**src/rtl/ultrasonic_multi_ranger.sv**
```systemverilog
// ultrasonic_multi_ranger
//   Round-robin controller for CH_NUM ultrasonic sensors. For each channel in
//   turn it pulses Trig, waits for the echo, times the echo width in
//   microseconds, converts it to millimetres and hands the result to a
//   valid/ready stream. A missing or over-long echo produces a timeout result.
//
// Ports
//   CLK_50M    in   system clock
//   RST        in   asynchronous active-low reset
//   en         in   1 = keep ranging; 0 = finish current channel, then idle
//   Echo       in   [CH_NUM]  asynchronous echo inputs, bit i = channel i
//   Trig       out  [CH_NUM]  trigger outputs, at most one bit high
//   dist_data  out  [DATA_W]  distance in mm, all-ones on timeout/saturation
//   dist_ch    out  [CH_W]    channel the result belongs to
//   dist_tout  out  1 = result is a timeout
//   dist_valid out  result valid
//   dist_ready in   consumer accepts when valid & ready at posedge
module ultrasonic_multi_ranger #(
  parameter int CH_NUM     = 4,
  parameter int CLK_HZ     = 50_000_000,
  parameter int TRIG_US    = 10,
  parameter int TIMEOUT_US = 30000,
  parameter int GUARD_US   = 60000,
  parameter int DATA_W     = 16,
  localparam int CH_W      = (CH_NUM > 1) ? $clog2(CH_NUM) : 1
) (
  input  logic              CLK_50M,
  input  logic              RST,
  input  logic              en,
  input  logic [CH_NUM-1:0] Echo,
  output logic [CH_NUM-1:0] Trig,
  output logic [DATA_W-1:0] dist_data,
  output logic [CH_W-1:0]   dist_ch,
  output logic              dist_tout,
  output logic              dist_valid,
  input  logic              dist_ready
);

  localparam int CYC_US  = CLK_HZ / 1_000_000;
  localparam int T_MAX0  = (TIMEOUT_US > GUARD_US) ? TIMEOUT_US : GUARD_US;
  localparam int T_MAX   = (T_MAX0 > TRIG_US) ? T_MAX0 : TRIG_US;
  localparam int TIMER_W = $clog2(T_MAX + 1);
  localparam int PRESC_W = $clog2(CYC_US);

  localparam logic [PRESC_W-1:0] PRESC_LAST = PRESC_W'(CYC_US - 1);
  localparam logic [TIMER_W-1:0] TRIG_LAST  = TIMER_W'(TRIG_US - 1);
  localparam logic [TIMER_W-1:0] TOUT_LAST  = TIMER_W'(TIMEOUT_US - 1);
  localparam logic [TIMER_W-1:0] GUARD_LAST = TIMER_W'(GUARD_US - 1);
  localparam logic [CH_W-1:0]    CH_LAST    = CH_W'(CH_NUM - 1);
  // 0.1715 mm/us in Q16 (sound round trip at ~343 m/s)
  localparam logic [31:0]        MM_PER_US_Q16 = 32'd11239;

  typedef enum logic [2:0] {
    S_IDLE, S_TRIG, S_WAIT_RISE, S_MEASURE, S_CALC, S_TOUT, S_OUT, S_GUARD
  } state_t;

  state_t              state_reg, state_next;
  logic [CH_W-1:0]     ch_reg, ch_next;
  logic [PRESC_W-1:0]  presc_reg, presc_next;
  logic [TIMER_W-1:0]  timer_reg, timer_next;
  logic [TIMER_W-1:0]  echo_us_reg, echo_us_next;
  logic [DATA_W-1:0]   dist_data_reg, dist_data_next;
  logic [CH_W-1:0]     dist_ch_reg, dist_ch_next;
  logic                dist_tout_reg, dist_tout_next;
  logic                dist_valid_reg, dist_valid_next;
  logic [CH_NUM-1:0]   trig_reg, trig_next;
  logic [CH_NUM-1:0]   sync1_reg, echo_s_reg;
  logic [CH_NUM-1:0]   ch_onehot;
  logic                echo_cur, us_tick, counting;
  logic [31:0]         prod, dist_full;
  logic                dist_sat;

  // Two-flop synchronisers on every echo input
  always_ff @(posedge CLK_50M or negedge RST) begin
    if (!RST) begin
      sync1_reg  <= '0;
      echo_s_reg <= '0;
    end else begin
      sync1_reg  <= Echo;
      echo_s_reg <= sync1_reg;
    end
  end

  // One-hot decode of the channel about to be triggered
  generate
    for (genvar gi = 0; gi < CH_NUM; gi++) begin : g_onehot
      assign ch_onehot[gi] = (ch_next == CH_W'(gi));
    end
  endgenerate

  assign echo_cur = echo_s_reg[ch_reg];
  assign us_tick  = (presc_reg == PRESC_LAST);
  assign counting = (state_reg == S_TRIG) || (state_reg == S_WAIT_RISE) ||
                    (state_reg == S_MEASURE) || (state_reg == S_GUARD);

  assign prod      = 32'(echo_us_reg) * MM_PER_US_Q16;
  assign dist_full = prod >> 16;
  assign dist_sat  = |(dist_full >> DATA_W);

  always_comb begin
    state_next     = state_reg;
    ch_next        = ch_reg;
    presc_next     = presc_reg;
    timer_next     = timer_reg;
    echo_us_next   = echo_us_reg;
    dist_data_next = dist_data_reg;
    dist_ch_next   = dist_ch_reg;
    dist_tout_next = dist_tout_reg;

    case (state_reg)
      S_IDLE:      if (en) state_next = S_TRIG;
      S_TRIG:      if (us_tick && timer_reg == TRIG_LAST) state_next = S_WAIT_RISE;
      S_WAIT_RISE: begin
        if (echo_cur)                                 state_next = S_MEASURE;
        else if (us_tick && timer_reg == TOUT_LAST)   state_next = S_TOUT;
      end
      S_MEASURE: begin
        // The timer is cleared on leaving, so keep a copy for CALC
        echo_us_next = timer_reg;
        if (!echo_cur)                                state_next = S_CALC;
        else if (us_tick && timer_reg == TOUT_LAST)   state_next = S_TOUT;
      end
      S_CALC: begin
        dist_data_next = dist_sat ? '1 : dist_full[DATA_W-1:0];
        dist_ch_next   = ch_reg;
        dist_tout_next = 1'b0;
        state_next     = S_OUT;
      end
      S_TOUT: begin
        dist_data_next = '1;
        dist_ch_next   = ch_reg;
        dist_tout_next = 1'b1;
        state_next     = S_OUT;
      end
      S_OUT: begin
        if (dist_valid_reg && dist_ready) begin
          state_next = S_GUARD;
          ch_next    = (ch_reg == CH_LAST) ? '0 : ch_reg + 1'b1;
        end
      end
      S_GUARD: begin
        if (us_tick && timer_reg == GUARD_LAST)
          state_next = en ? S_TRIG : S_IDLE;
      end
      default:     state_next = S_IDLE;
    endcase

    // Timebase restarts on every state change. MEASURE is entered on the
    // cycle the rise is seen, which already belongs to the pulse, so the
    // prescaler starts at 1 there to make echo_us = floor(high cycles/CYC_US).
    if (state_next != state_reg) begin
      presc_next = (state_next == S_MEASURE) ? PRESC_W'(1) : '0;
      timer_next = '0;
    end else if (counting) begin
      presc_next = us_tick ? '0 : presc_reg + 1'b1;
      if (us_tick) timer_next = timer_reg + 1'b1;
    end

    // Valid follows OUT by one cycle and drops the cycle after acceptance
    dist_valid_next = (state_reg == S_OUT) && !(dist_valid_reg && dist_ready);
    trig_next       = (state_next == S_TRIG) ? ch_onehot : '0;
  end

  always_ff @(posedge CLK_50M or negedge RST) begin
    if (!RST) begin
      state_reg      <= S_IDLE;
      ch_reg         <= '0;
      presc_reg      <= '0;
      timer_reg      <= '0;
      echo_us_reg    <= '0;
      dist_data_reg  <= '0;
      dist_ch_reg    <= '0;
      dist_tout_reg  <= 1'b0;
      dist_valid_reg <= 1'b0;
      trig_reg       <= '0;
    end else begin
      state_reg      <= state_next;
      ch_reg         <= ch_next;
      presc_reg      <= presc_next;
      timer_reg      <= timer_next;
      echo_us_reg    <= echo_us_next;
      dist_data_reg  <= dist_data_next;
      dist_ch_reg    <= dist_ch_next;
      dist_tout_reg  <= dist_tout_next;
      dist_valid_reg <= dist_valid_next;
      trig_reg       <= trig_next;
    end
  end

  assign Trig       = trig_reg;
  assign dist_data  = dist_data_reg;
  assign dist_ch    = dist_ch_reg;
  assign dist_tout  = dist_tout_reg;
  assign dist_valid = dist_valid_reg;

endmodule
```
**config.mk**
```make
export PLATFORM = asap7
export DESIGN_NAME = ultrasonic_multi_ranger
export DESIGN_NICKNAME = d
export VERILOG_FILES = /design/src/rtl/ultrasonic_multi_ranger.sv
export SDC_FILE = /design/constraint.sdc
export NUM_CORES = 1
export LEC_CHECK = 0
export BUFFER_PORTS_ARGS = -buffer_cell BUFx2_ASAP7_75t_R
export CAP_MARGIN = 20
export CELL_PAD_IN_SITES_DETAIL_PLACEMENT = 2
export CELL_PAD_IN_SITES_GLOBAL_PLACEMENT = 2
export CORE_MARGIN = 2
export CORE_UTILIZATION = 46
export CORNER = BC
export CTS_CLUSTER_SIZE = 25
export DETAILED_ROUTE_END_ITERATION = 8
export PLACE_DENSITY = 0.95
export SLEW_MARGIN = 20
export SYNTH_ARGS = -nofsm -noshare
export SYNTH_HDL_FRONTEND = slang
export SYNTH_SLANG_ARGS = --single-unit
```
**constraint.sdc**
```tcl
# times in ps, capacitances in fF
create_clock -name CLK_50M -period 970 [get_ports CLK_50M]
set_input_delay 97 -clock CLK_50M [delete_from_list [all_inputs] [get_ports CLK_50M]]
set_output_delay 97 -clock CLK_50M [all_outputs]
set_load 5 [all_outputs]
```
# Word-level counts from Yosys, hierarchy flattened
# Index checks and enable logic that the tools add are counted.
[word_totals] reg_bits=75 latchBits=0 mem_bits_rw=0 romBits=0 inputBits=8 output_inout_bits=24 word_cells=75 memories=0
[classes] add_sub_neg=3 multipliers=1 div_mod_pow=0 magnitude_cmp=1 eq_ne=18 shifts=0 mux=24 bitwise_logic=0 n_reduce_logical=16
[op_table] operator="$mux W16" n=3
[op_table] operator="$pmux W16 S2" n=1
[op_table] operator="$mul A16 B14 Y30 const B" n=1
[op_table] operator="$mux W3" n=7
[op_table] operator="$pmux W3 S7" n=1
[op_table] operator="$mux W6" n=3
[op_table] operator="$add A16 B1 Y16 const B" n=1
[op_table] operator="$eq A16 B15 Y1 const B" n=1
[op_table] operator="$eq A16 B16 Y1 const B" n=1
[op_table] operator="$eq A16 B4 Y1 const B" n=1
[op_table] operator="$eq A3 B3 Y1 const B" n=4
[op_table] operator="$eq A3 B2 Y1 const B" n=3
[op_table] operator="$add A6 B1 Y6 const B" n=1
[op_table] operator="$eq A2 B2 Y1 const B" n=3
[op_table] operator="$eq A3 B1 Y1 const B" n=2
[op_table] operator="$eq A6 B6 Y1 const B" n=1
[op_table] operator="$mux W2" n=3
[op_table] operator="$reduce_bool A2 Y1" n=3
[op_table] operator="$logic_and A1 B1 Y1" n=5
[op_table] operator="$mux W4" n=1
[op_table] operator="$logic_not A3 Y1" n=1
[op_table] operator="$logic_or A1 B1 Y1" n=3
[op_table] operator="$lt A2 B3 Y1 const B" n=1
[op_table] operator="$mux W1" n=3
[op_table] operator="other kinds (9)" n=9

# Logic depth before layout (Yosys ltp)
# Gate-level depths: netlist of run 1.
[depth] word_depth=8 depth_mapped=24

# Least setup slack after synthesis of run 1
# OpenSTA, ideal clock, no wires.
[synth_timing] path_kind="register -> register" start="register echo_us_reg[3]" end="register dist_data_reg[12] (netlist: dist_data[12])" t_arrival_ps=578.1 t_required_ps=954.5 path_slack_ps=376.4 path_stages_with_launch=25 n_path_buf=3 synth_period_minus_slack_ps=593.6 path_cell_list="DFFASRHQNx1 -> BUFx2 -> BUFx2 -> XOR2x2 -> FAx1 -> INVx1 -> FAx1 -> INVx1 -> FAx1 -> INVx1 -> FAx1 -> INVx1 -> FAx1 -> BUFx2 -> XOR2x2 -> NAND2x1 -> OAI21x1 -> AND4x1 -> OA21x2 -> OA21x2 -> OA21x2 -> OA31x2 -> MAJx2 -> XNOR2x2 -> AOI22x1"
[synth_via] elab_chain_len=2
[synth_rtl] element="from (decl)" line="61" rtl="logic [TIMER_W-1:0] echo_us_reg, echo_us_next;"
[synth_rtl] element="from (signal assigned)" line="181" rtl="echo_us_reg <= echo_us_next;"
[synth_rtl] element="$mul A16 B14 Y30" line="96" rtl="assign prod = 32'(echo_us_reg) * MM_PER_US_Q16;"
[synth_rtl] element="$pmux W16 S2" line="110" rtl="case (state_reg)"
[synth_rtl] element="to (signal assigned)" line="182" rtl="dist_data_reg <= dist_data_next;"
[synth_rtl] element="to (decl)" line="62" rtl="logic [DATA_W-1:0] dist_data_reg, dist_data_next;"
# Every way passes these cells.
# A chain may end at the register's enable or synchronous reset.

# Worst setup path in the final report of run 1
# Same ends and word-level chain as after synthesis.

==> flow_summary.yaml, run 1 <==
status:
  status: "complete, no violations"
finish:
  layout.nets: 1132
  final_cell_count_no_fill: 1150
  finalInstanceArea_um2: 129
  final_cell_mix: "INVx1, FAx1, DFFASRHQNx1, TIEHIx1, XNOR2x2"
  drive_gt1_share_pct: 33.8
  final_common_cell: "INVx1"
  area_growth_pct: 5.78
  antenna-diode-count: 0
global_route:
  grt_max_degree: 56
  grt_overflow: 0
  grt_pass1_vias: 8409
  grt_usage_pct: 8.73
  grt_pass1_wl_um: 4640
logic_synthesis:
  synth_top_area_share_pct: 22.8
  synth_top_cell_by_area: "DFFASRHQNx1"
  ys_seq_elements: 73
  syn_area_um2: 121
  synth_cells: 958
  ys.flop_type: "DFFASRHQNx1"
  synth-seq-area-share_pct: 22.8
  synthArstFlopShare_pct: 100
  netlist-cell-type-count: 38
  yosys_warnings: 1
  syn_avg_cell_area_um2: 0.127
  synthTopCellsByArea: "DFFASRHQNx1, FAx1, XNOR2x2"
pwr:
  power_uw: 194
  p_sw_uw: 72.7
  p_int_uw: 122
  p_comb_share_pct: 15.3
  vdd_ir_drop_max_mv: 0.938
  p_clk_share_pct: 39.1
  seqPwrFrac_pct: 45.6
  switching_share_pct: 37.4
  power_leakage_nw: 85.4
  powerDensity_mw_per_mm2: 1510
worst_setup_path:
  critical_path_arrival_ps: 744
  required_ps: 1006
  path_class: "flop to flop"
  max_stage_delay_ps: 107
  crit_fanout: 22
  crit_chain: "XOR2x2, FAx1, INVx1, FAx1, INVx1, FAx1, INVx1, FAx1, INVx1, FAx1, XOR2x2, NAND2x1, OAI21x1, AND4x1, OA21x2, OA21x2, OA21x2, OA31x2, MAJx2, XNOR2x2, AOI22x1"
  worst_path_max_delay_cell: "DFFASRHQNx1"
  r2r_cells: 21
  start_kind: "flop"
  cp-end-kind: "flop"
  path_common_cell: "FAx1"
floorplanning:
  core.rowCount: 59
  fp.coreArea_um2: 257
  io_pins: 32
  die_w_um: 20.3
  die_h_um: 20.3
  start_util_pct: 47.2
  die_area_um2: 410
route:
  drc: 0
  viasPerCell: 7.17
  ant_nets: 0
  wire_per_inst_um: 2.53
  vias: 8246
  totalWireLength_um: 2900
  dr.pass1.iters: 4
  drt-initial-drc-count: 197
timing:
  setup_viol: 0
  skew_ps: 4.00
  fmax_ghz: 1.41
  finalSetupTns_ps: 0
  final_hold_viol_count: 0
  rsz0062_at_grt: "no"
  max_slew_margin_pct: 28.2
  fin_crit_sh_pct: 73.0
  slew_violations: 0
  period_minus_slack_ps: 708
  tightest_slew_ps: 230
  fin_ws_ps: 262
placed_design:
  place_area_um2: 127
  post-place-cells: 1134
  post-dp-hpwl_um: 2370
  io_buffers: 31
  gp_congestion: 0.593
  pre_cts_ws_ps: 270
clocking:
  htreeDepth: 3
  cts_root_buffer: "BUFx4"
  clk_pin_slew_worst_paths_ps: 21
  cts_buffer_depth: 2
  cts_buffers: 9
  post_cts_resize_count: 0
  cts_tree: "built"
  clock_latency_ps: 50
  ctsHoldBuffers: 0
  clock_sinks: 73
  cts_setup_buffers: 0
hold_path:
  whs_path_depth: 1
  hold_class: "flop to flop"
flow_run:
  drv_cap: 0
==> metrics by stage <==
| stage | util (%) | hold slack [ps] |
|---|---|---|
| 2_1_floorplan | - | 30.8 |
| 3_3_place_gp | 49.4 | 30.9 |
| 3_5_place_dp | 49.4 | 31.3 |
| 4_1_cts | 50.0 | 29.0 |
| 5_1_grt | 50.0 | 29.4 |
| 6_report | 50.0 | 28.1 |
==> logic make-up after synthesis <==
group | synth area share [%]
simple gates | 20.0
buf+inv | 9.88
compound gates | 14.3
fa+ha+maj | 18.9
xor+xnor | 14.1
flops | 22.8
other cells | 0.0360
==> worst max-delay path: cells and delay by family, from the launching register on <==
kind	cells	cell delay (ps)
xor+xnor	3	124
fa+ha+maj	6	264
buf+inv	4	65
flops	1	107
simple gates	2	39
compound gates	6	86
==> metal layers <==
layer	track usage (%)	up-vias	wire length, µm
M7	0	-	0
M6	0	0	0
M3	20.6	350	1660
M4	1.42	49	152
M1	-	2864	-
M2	18.0	4983	1030
M5	1.64	0	61
==> power groups by stage <==
stage	Combinational, mW	Sequential (mW)	Clock (mW)
floorplan	0.0286	0.0876	0
global placement	0.0285	0.0908	0
detailed placement	0.0291	0.0909	0
CTS	0.0294	0.0888	0.0763
global route	0.0315	0.0893	0.0797
finish	0.0297	0.0887	0.0760
==> final cells by class <==
class	instances	area, µm²
fill	1706	129
multi-input combinational	643	81.8
sequential	73	27.7
inverter	195	8.53
tap	118	3.44
tie	73	3.19
timing repair buffer	32	2.35
clock buffer	9	0.919
clock inverter	7	0.642
==> worst paths after layout <==
path                                start             to  slack [ps]
setup / recovery           echo_us_reg[3]  dist_data[12]         262
hold / removal               sync1_reg[2]  echo_s_reg[2]          28
setup reg to reg           echo_us_reg[3]  dist_data[12]         262
hold reg to reg              sync1_reg[2]  echo_s_reg[2]          28
max in group asynchronous             RST  dist_data[10]         822
min in group asynchronous             RST   timer_reg[4]          53
==> cell usage after synthesis (7+ instances only) <==
| library cell | number |
|---|---|
| AND3x1 | 37 |
| NOR2x1 | 32 |
| OA21x2 | 52 |
| OAI21x1 | 17 |
| FAx1 | 97 |
| BUFx2 | 42 |
| XNOR2x2 | 58 |
| OA211x2 | 17 |
| AOI21x1 | 11 |
| DFFASRHQNx1 | 73 |
| INVx1 | 195 |
| AOI22x1 | 8 |
| MAJx2 | 24 |
| NAND2x1 | 53 |
| AO21x1 | 20 |
| OR2x2 | 42 |
| OR4x1 | 17 |
| XOR2x2 | 48 |
| AND2x2 | 45 |
| OA31x2 | 7 |
| OR3x1 | 26 |
| AND4x1 | 9 |
Power figures use the tool's default switching activity.
==> run 2, diff against run 1 <==
--- a/config.mk
+++ b/config.mk
@@ -10,11 +10,11 @@
 export CELL_PAD_IN_SITES_DETAIL_PLACEMENT = 2
 export CELL_PAD_IN_SITES_GLOBAL_PLACEMENT = 2
 export CORE_MARGIN = 2
-export CORE_UTILIZATION = 46
+export CORE_UTILIZATION = 38
 export CORNER = BC
 export CTS_CLUSTER_SIZE = 25
 export DETAILED_ROUTE_END_ITERATION = 8
-export PLACE_DENSITY = 0.95
+export PLACE_DENSITY = 0.85
 export SLEW_MARGIN = 20
 export SYNTH_ARGS = -nofsm -noshare
 export SYNTH_HDL_FRONTEND = slang
==> constraint.sdc (replaced) <==
# times in ps, capacitances in fF
create_clock -name CLK_50M -period 640 [get_ports CLK_50M]
set_input_delay 64 -clock CLK_50M [delete_from_list [all_inputs] [get_ports CLK_50M]]
set_output_delay 64 -clock CLK_50M [all_outputs]
set_load 5 [all_outputs]
==> flow_summary.yaml, run 2 (synthesis gave the netlist of run 1 again) <==
route:
  viasPerCell: 6.73
  wl_m2_um: 1030
  dr.pass1.iters: 4
  m4WireLength_um: 153
  vias: 8085
  drc: 0
  wl_m3_um: 1520
  wire_per_inst_um: 2.28
  drt-initial-drc-count: 172
  totalWireLength_um: 2740
  ant_nets: 0
timing:
  fin_crit_sh_pct: 98.8
  period_minus_slack_ps: 632
  skew_ps: 4.05
  final_hold_viol_count: 0
  finalSetupTns_ps: 0
  max_slew_margin_pct: 30.9
  setup_viol: 0
  tightest_slew_ps: 221
  fmax_ghz: 1.58
  slew_violations: 0
floorplanning:
  fp.coreArea_um2: 313
  start_util_pct: 38.8
  io_pins: 32
  die_area_um2: 479
  die_w_um: 21.9
  die_h_um: 21.9
  core.rowCount: 65
worst_setup_path:
  max_stage_delay_ps: 60
  crit_family: "adder cells"
  critical_path_arrival_ps: 667
  required_ps: 674
  path_class: "flop to flop"
  worst_path_max_delay_cell: "FAx1"
  critPathBufInv: 4
  cp-end-kind: "flop"
  r2r_end: "dist_data[12]"
  r2r_cells: 21
  crit_fanout: 11
  start_kind: "flop"
  path_common_cell: "FAx1"
  r2r-start: "echo_us_reg[9]"
  rrSetupSlack_ps: 8
  crit_chain: "BUFx4f, FAx1, FAx1, INVx1, FAx1, INVx1, FAx1, INVx1, FAx1, FAx1, XNOR2x2, NAND2x1, OAI21x1, AND4x1, OA21x2, OA21x2, OA21x2, OA31x2, MAJx2, XNOR2x2, AOI22x1"
finish:
  finalInstanceArea_um2: 133
  drive_gt1_share_pct: 36.2
  fillers: 1971
  layout.nets: 1171
  antenna-diode-count: 0
  area_growth_pct: 9.47
  final_common_cell: "INVx1"
  final_cell_mix: "INVx1, FAx1, DFFASRHQNx1, TIEHIx1, XNOR2x2"
global_route:
  grt_pass1_vias: 8017
  grt_max_degree: 56
  grt_pass1_wl_um: 4270
  grt_usage_pct: 6.79
  grt_overflow: 0
clocking:
  ctsHoldBuffers: 0
  cts_root_buffer: "BUFx4"
  cts_buffers: 9
  htreeDepth: 3
  clk_pin_slew_worst_paths_ps: 19
  cts_buffer_depth: 2
  clock_sinks: 73
  cts_tree: "built"
  clock_latency_ps: 50
hold_path:
  min_from: "Echo[0]"
  whs_path_depth: 1
  worstHoldEndpoint: "sync1_reg[0]"
  hold_class: "primary input to flop"
placed_design:
  io_buffers: 31
  post-dp-hpwl_um: 2230
  place_area_um2: 129
  gp_congestion: 0.579
status:
  status: "complete, no violations"
pwr:
  p_sw_uw: 104
  p_int_uw: 201
  power_leakage_nw: 92.3
  vdd_ir_drop_max_mv: 1.09
  seqPwrFrac_pct: 43.8
  p_comb_share_pct: 14.6
  p_clk_share_pct: 41.6
  switching_share_pct: 34.1
  powerDensity_mw_per_mm2: 2300
flow_run:
  drv_cap: 0
[run 2: final cells by class]
class / count / area, µm² / area share, %
flip-flops and latches: 73 / 27.7 / 20.8
clock inverters: 4 / 0.612 / 0.460
tie cells: 73 / 3.19 / 2.40
multi-input cells: 643 / 81.8 / 61.5
inverters: 195 / 8.53 / 6.41
clock buffers: 12 / 1.40 / 1.05
well taps: 130 / 3.79 / 2.85
repair buffers: 71 / 6.02 / 4.53
[run 2: worst max path at each step]
stage,from,end,slack (ps),depth (start not counted)
after detailed placement,echo_us_reg[7],dist_data[12],0.9,21
after CTS,echo_us_reg[10],dist_data[12],6,20
after floorplan,echo_us_reg[3],dist_data[12],46,24
after global routing,echo_us_reg[9],dist_data[12],-11,21
after global placement,echo_us_reg[7],dist_data[12],12,21
final,echo_us_reg[9],dist_data[12],8,21
[run 2: worst reg2reg max path, delay by kind of cell, from the launching register on]
family                   cells  stage delay [ps]
XOR/XNOR                     2               58
buffers and inverters        4               74
adder cells (fa/ha/maj)      7              310
AND/OR/NAND/NOR              2               38
AO/OA/AOI/OAI                6               87
flip-flops                   1               52
[run 2: power by group through the flow]
stage / Combinational, mW / Clock (mW) / Sequential [mW]
CTS: 0.0444 / 0.130 / 0.134
finish: 0.0445 / 0.127 / 0.134
detailed placement: 0.0441 / 0 / 0.138
global placement: 0.0434 / 0 / 0.137
global route: 0.0469 / 0.136 / 0.135
floorplan: 0.0433 / 0 / 0.133
[run 2: timing repair]
action	4_1_cts	5_1_grt
gates resized for setup	0	1
hold endpoints to repair	0	0
setup endpoints to repair	1	1
pin swaps	1	6
setup buffers	2	14
[run 2: routing by layer]
metal / share of wire [%] / track usage, %
M2: 38 / 15.1
M3: 56 / 15.2
M4: 5.6 / 1.38
M5: 1.1 / 0.913
M6: 0 / 0
M7: 0 / 0
[run 2: per-stage QoR]
stage               instances  utilization [%]  hold slack [ps]  power, mW  worst slack [ps]
global route             1201             42.5             8.22      0.318             -11.1
global placement         1169             41.4             30.9      0.181              12.1
CTS                      1187             42.1             10.7      0.308              6.45
finish                   1201             42.5             12.2      0.306              7.57
detailed placement       1169             41.4             31.3      0.182             0.915
floorplan                1030                -             30.8      0.176              46.4
==> run 3, diff against run 2 <==
--- a/config.mk
+++ b/config.mk
@@ -7,14 +7,12 @@
 export LEC_CHECK = 0
 export BUFFER_PORTS_ARGS = -buffer_cell BUFx2_ASAP7_75t_R
 export CAP_MARGIN = 20
-export CELL_PAD_IN_SITES_DETAIL_PLACEMENT = 2
-export CELL_PAD_IN_SITES_GLOBAL_PLACEMENT = 2
 export CORE_MARGIN = 2
-export CORE_UTILIZATION = 38
+export CORE_UTILIZATION = 50
 export CORNER = BC
 export CTS_CLUSTER_SIZE = 25
 export DETAILED_ROUTE_END_ITERATION = 8
-export PLACE_DENSITY = 0.85
+export PLACE_DENSITY = 0.77
 export SLEW_MARGIN = 20
 export SYNTH_ARGS = -nofsm -noshare
 export SYNTH_HDL_FRONTEND = slang
==> flow_summary.yaml, run 3 (synthesis gave the netlist of run 1 again) <==
placed_design:
  gp_congestion: 0.604
  pre_cts_ws_ps: 25.8
  io_buffers: 31
  post-dp-hpwl_um: 1900
  post-place-cells: 1156
route:
  viasPerCell: 6.84
  ant_nets: 0
  wire_per_inst_um: 1.88
  dr.pass1.iters: 4
  vias: 8041
  drt-initial-drc-count: 240
  totalWireLength_um: 2210
  drc: 0
timing:
  final_hold_viol_count: 0
  fin_ws_ps: 29.9
  max_slew_margin_pct: 32.8
  fmax_ghz: 1.64
  finalSetupTns_ps: 0
  tightest_slew_ps: 215
  slew_violations: 0
  fin_crit_sh_pct: 95.3
  setup_viol: 0
  rsz0062_at_grt: "no"
  skew_ps: 3.95
  period_minus_slack_ps: 610
hold_path:
  hold_class: "primary input to flop"
floorplanning:
  die_w_um: 19.6
  die_h_um: 19.6
  io_pins: 32
  core.rowCount: 57
  die_area_um2: 384
  fp.coreArea_um2: 239
  start_util_pct: 50.9
global_route:
  grt_overflow: 0
  grt_max_degree: 57
  grt_usage_pct: 7.15
  grt_pass1_wl_um: 3720
  grt_pass1_vias: 7522
clocking:
  cts_root_buffer: "BUFx4"
  cts_buffer_depth: 2
  ctsHoldBuffers: 0
  htreeDepth: 3
  clock_sinks: 73
  clock_latency_ps: 49
  cts_buffers: 9
  cts_tree: "built"
  clk_pin_slew_worst_paths_ps: 20
finish:
  drive_gt1_share_pct: 35.7
  final_cell_mix: "INVx1, FAx1, DFFASRHQNx1, TIEHIx1, XNOR2x2"
  final_cell_count_no_fill: 1176
  layout.nets: 1162
  final_common_cell: "INVx1"
  antenna-diode-count: 0
  utilization_pct: 55.2
  area_growth_pct: 8.37
worst_setup_path:
  start_kind: "flop"
  endpoint: "dist_data[12]"
  cp-end-kind: "flop"
  r2r_end: "dist_data[12]"
  critical_path_arrival_ps: 643
  path_class: "flop to flop"
  r2r-start: "echo_us_reg[7]"
  required_ps: 673
  r2r_cells: 21
  crit_fanout: 6
  rrSetupSlack_ps: 30
  critPathLaunch: "echo_us_reg[7]"
flow_run:
  drv_cap: 0
status:
  status: "complete, no violations"
pwr:
  vdd_ir_drop_max_mv: 1.13
  power_leakage_nw: 90.2
  power_uw: 300
  powerDensity_mw_per_mm2: 2280
## run 3: metal layers
metal,global-route usage [%],vias up,routed length [µm]
M5,0.909,0,27
M4,1.33,34,225
M2,16.5,4566,771
M6,0,0,0
M1,-,2928,-
M3,15.7,513,1190
M7,0,-,0
## run 3: area by class of cell
cell class | count | area (µm²)
tie | 73 | 3.19
clock inverter | 6 | 0.977
timing repair buffer | 62 | 5.03
sequential | 73 | 27.7
multi-input combinational | 643 | 81.8
inverter | 195 | 8.53
fill | 1245 | 107
tap | 114 | 3.32
clock buffer | 10 | 1.15
## run 3: worst max-delay path, cell delays in order (launching register included)
cell         delay (ps)
DFFASRHQNx1          69
FAx1                 60
FAx1                 45
INVx1                14
FAx1                 30
INVx1                14
FAx1                 31
INVx1                16
FAx1                 36
INVx1                15
FAx1                 61
OR2x2                29
MAJx2                23
OAI21x1              11
AND4x1               23
OA21x2               15
OA21x2               15
OA21x2               16
OA31x2               19
MAJx2                17
XNOR2x2              25
AOI22x1              10
## run 3: power breakdown
part	total (mW)	switching (mW)	internal, mW
logic	0.0439	0.0213	0.0225
registers	0.134	0.0136	0.121
clock network	0.121	0.0704	0.0510
total	0.300	0.105	0.194
## run 3: what timing repair did
item                                    in CTS  in global routing
resized for setup                            0                  0
setup buffers                                0                  4
endpoints found under the setup margin       0                  1
## run 3: worst min-delay path by stage
| stage | startpoint | endpoint | depth (start not counted) |
|---|---|---|---|
| finish | Echo[0] | sync1_reg[0] | 1 |
| global route | Echo[3] | sync1_reg[3] | 1 |
| CTS | Echo[0] | sync1_reg[0] | 1 |
| detailed placement | sync1_reg[2] | echo_s_reg[2] | 1 |
| global placement | sync1_reg[0] | echo_s_reg[0] | 1 |
| floorplan | sync1_reg[0] | echo_s_reg[0] | 1 |
## run 3: metrics by stage
step / hold WS (ps) / cell area, µm²
after CTS: 12.1 / 131
final: 13.3 / 132
after global routing: 10.5 / 132
after global placement: 31.1 / 129
after floorplan: 30.8 / 125
after detailed placement: 31.4 / 129
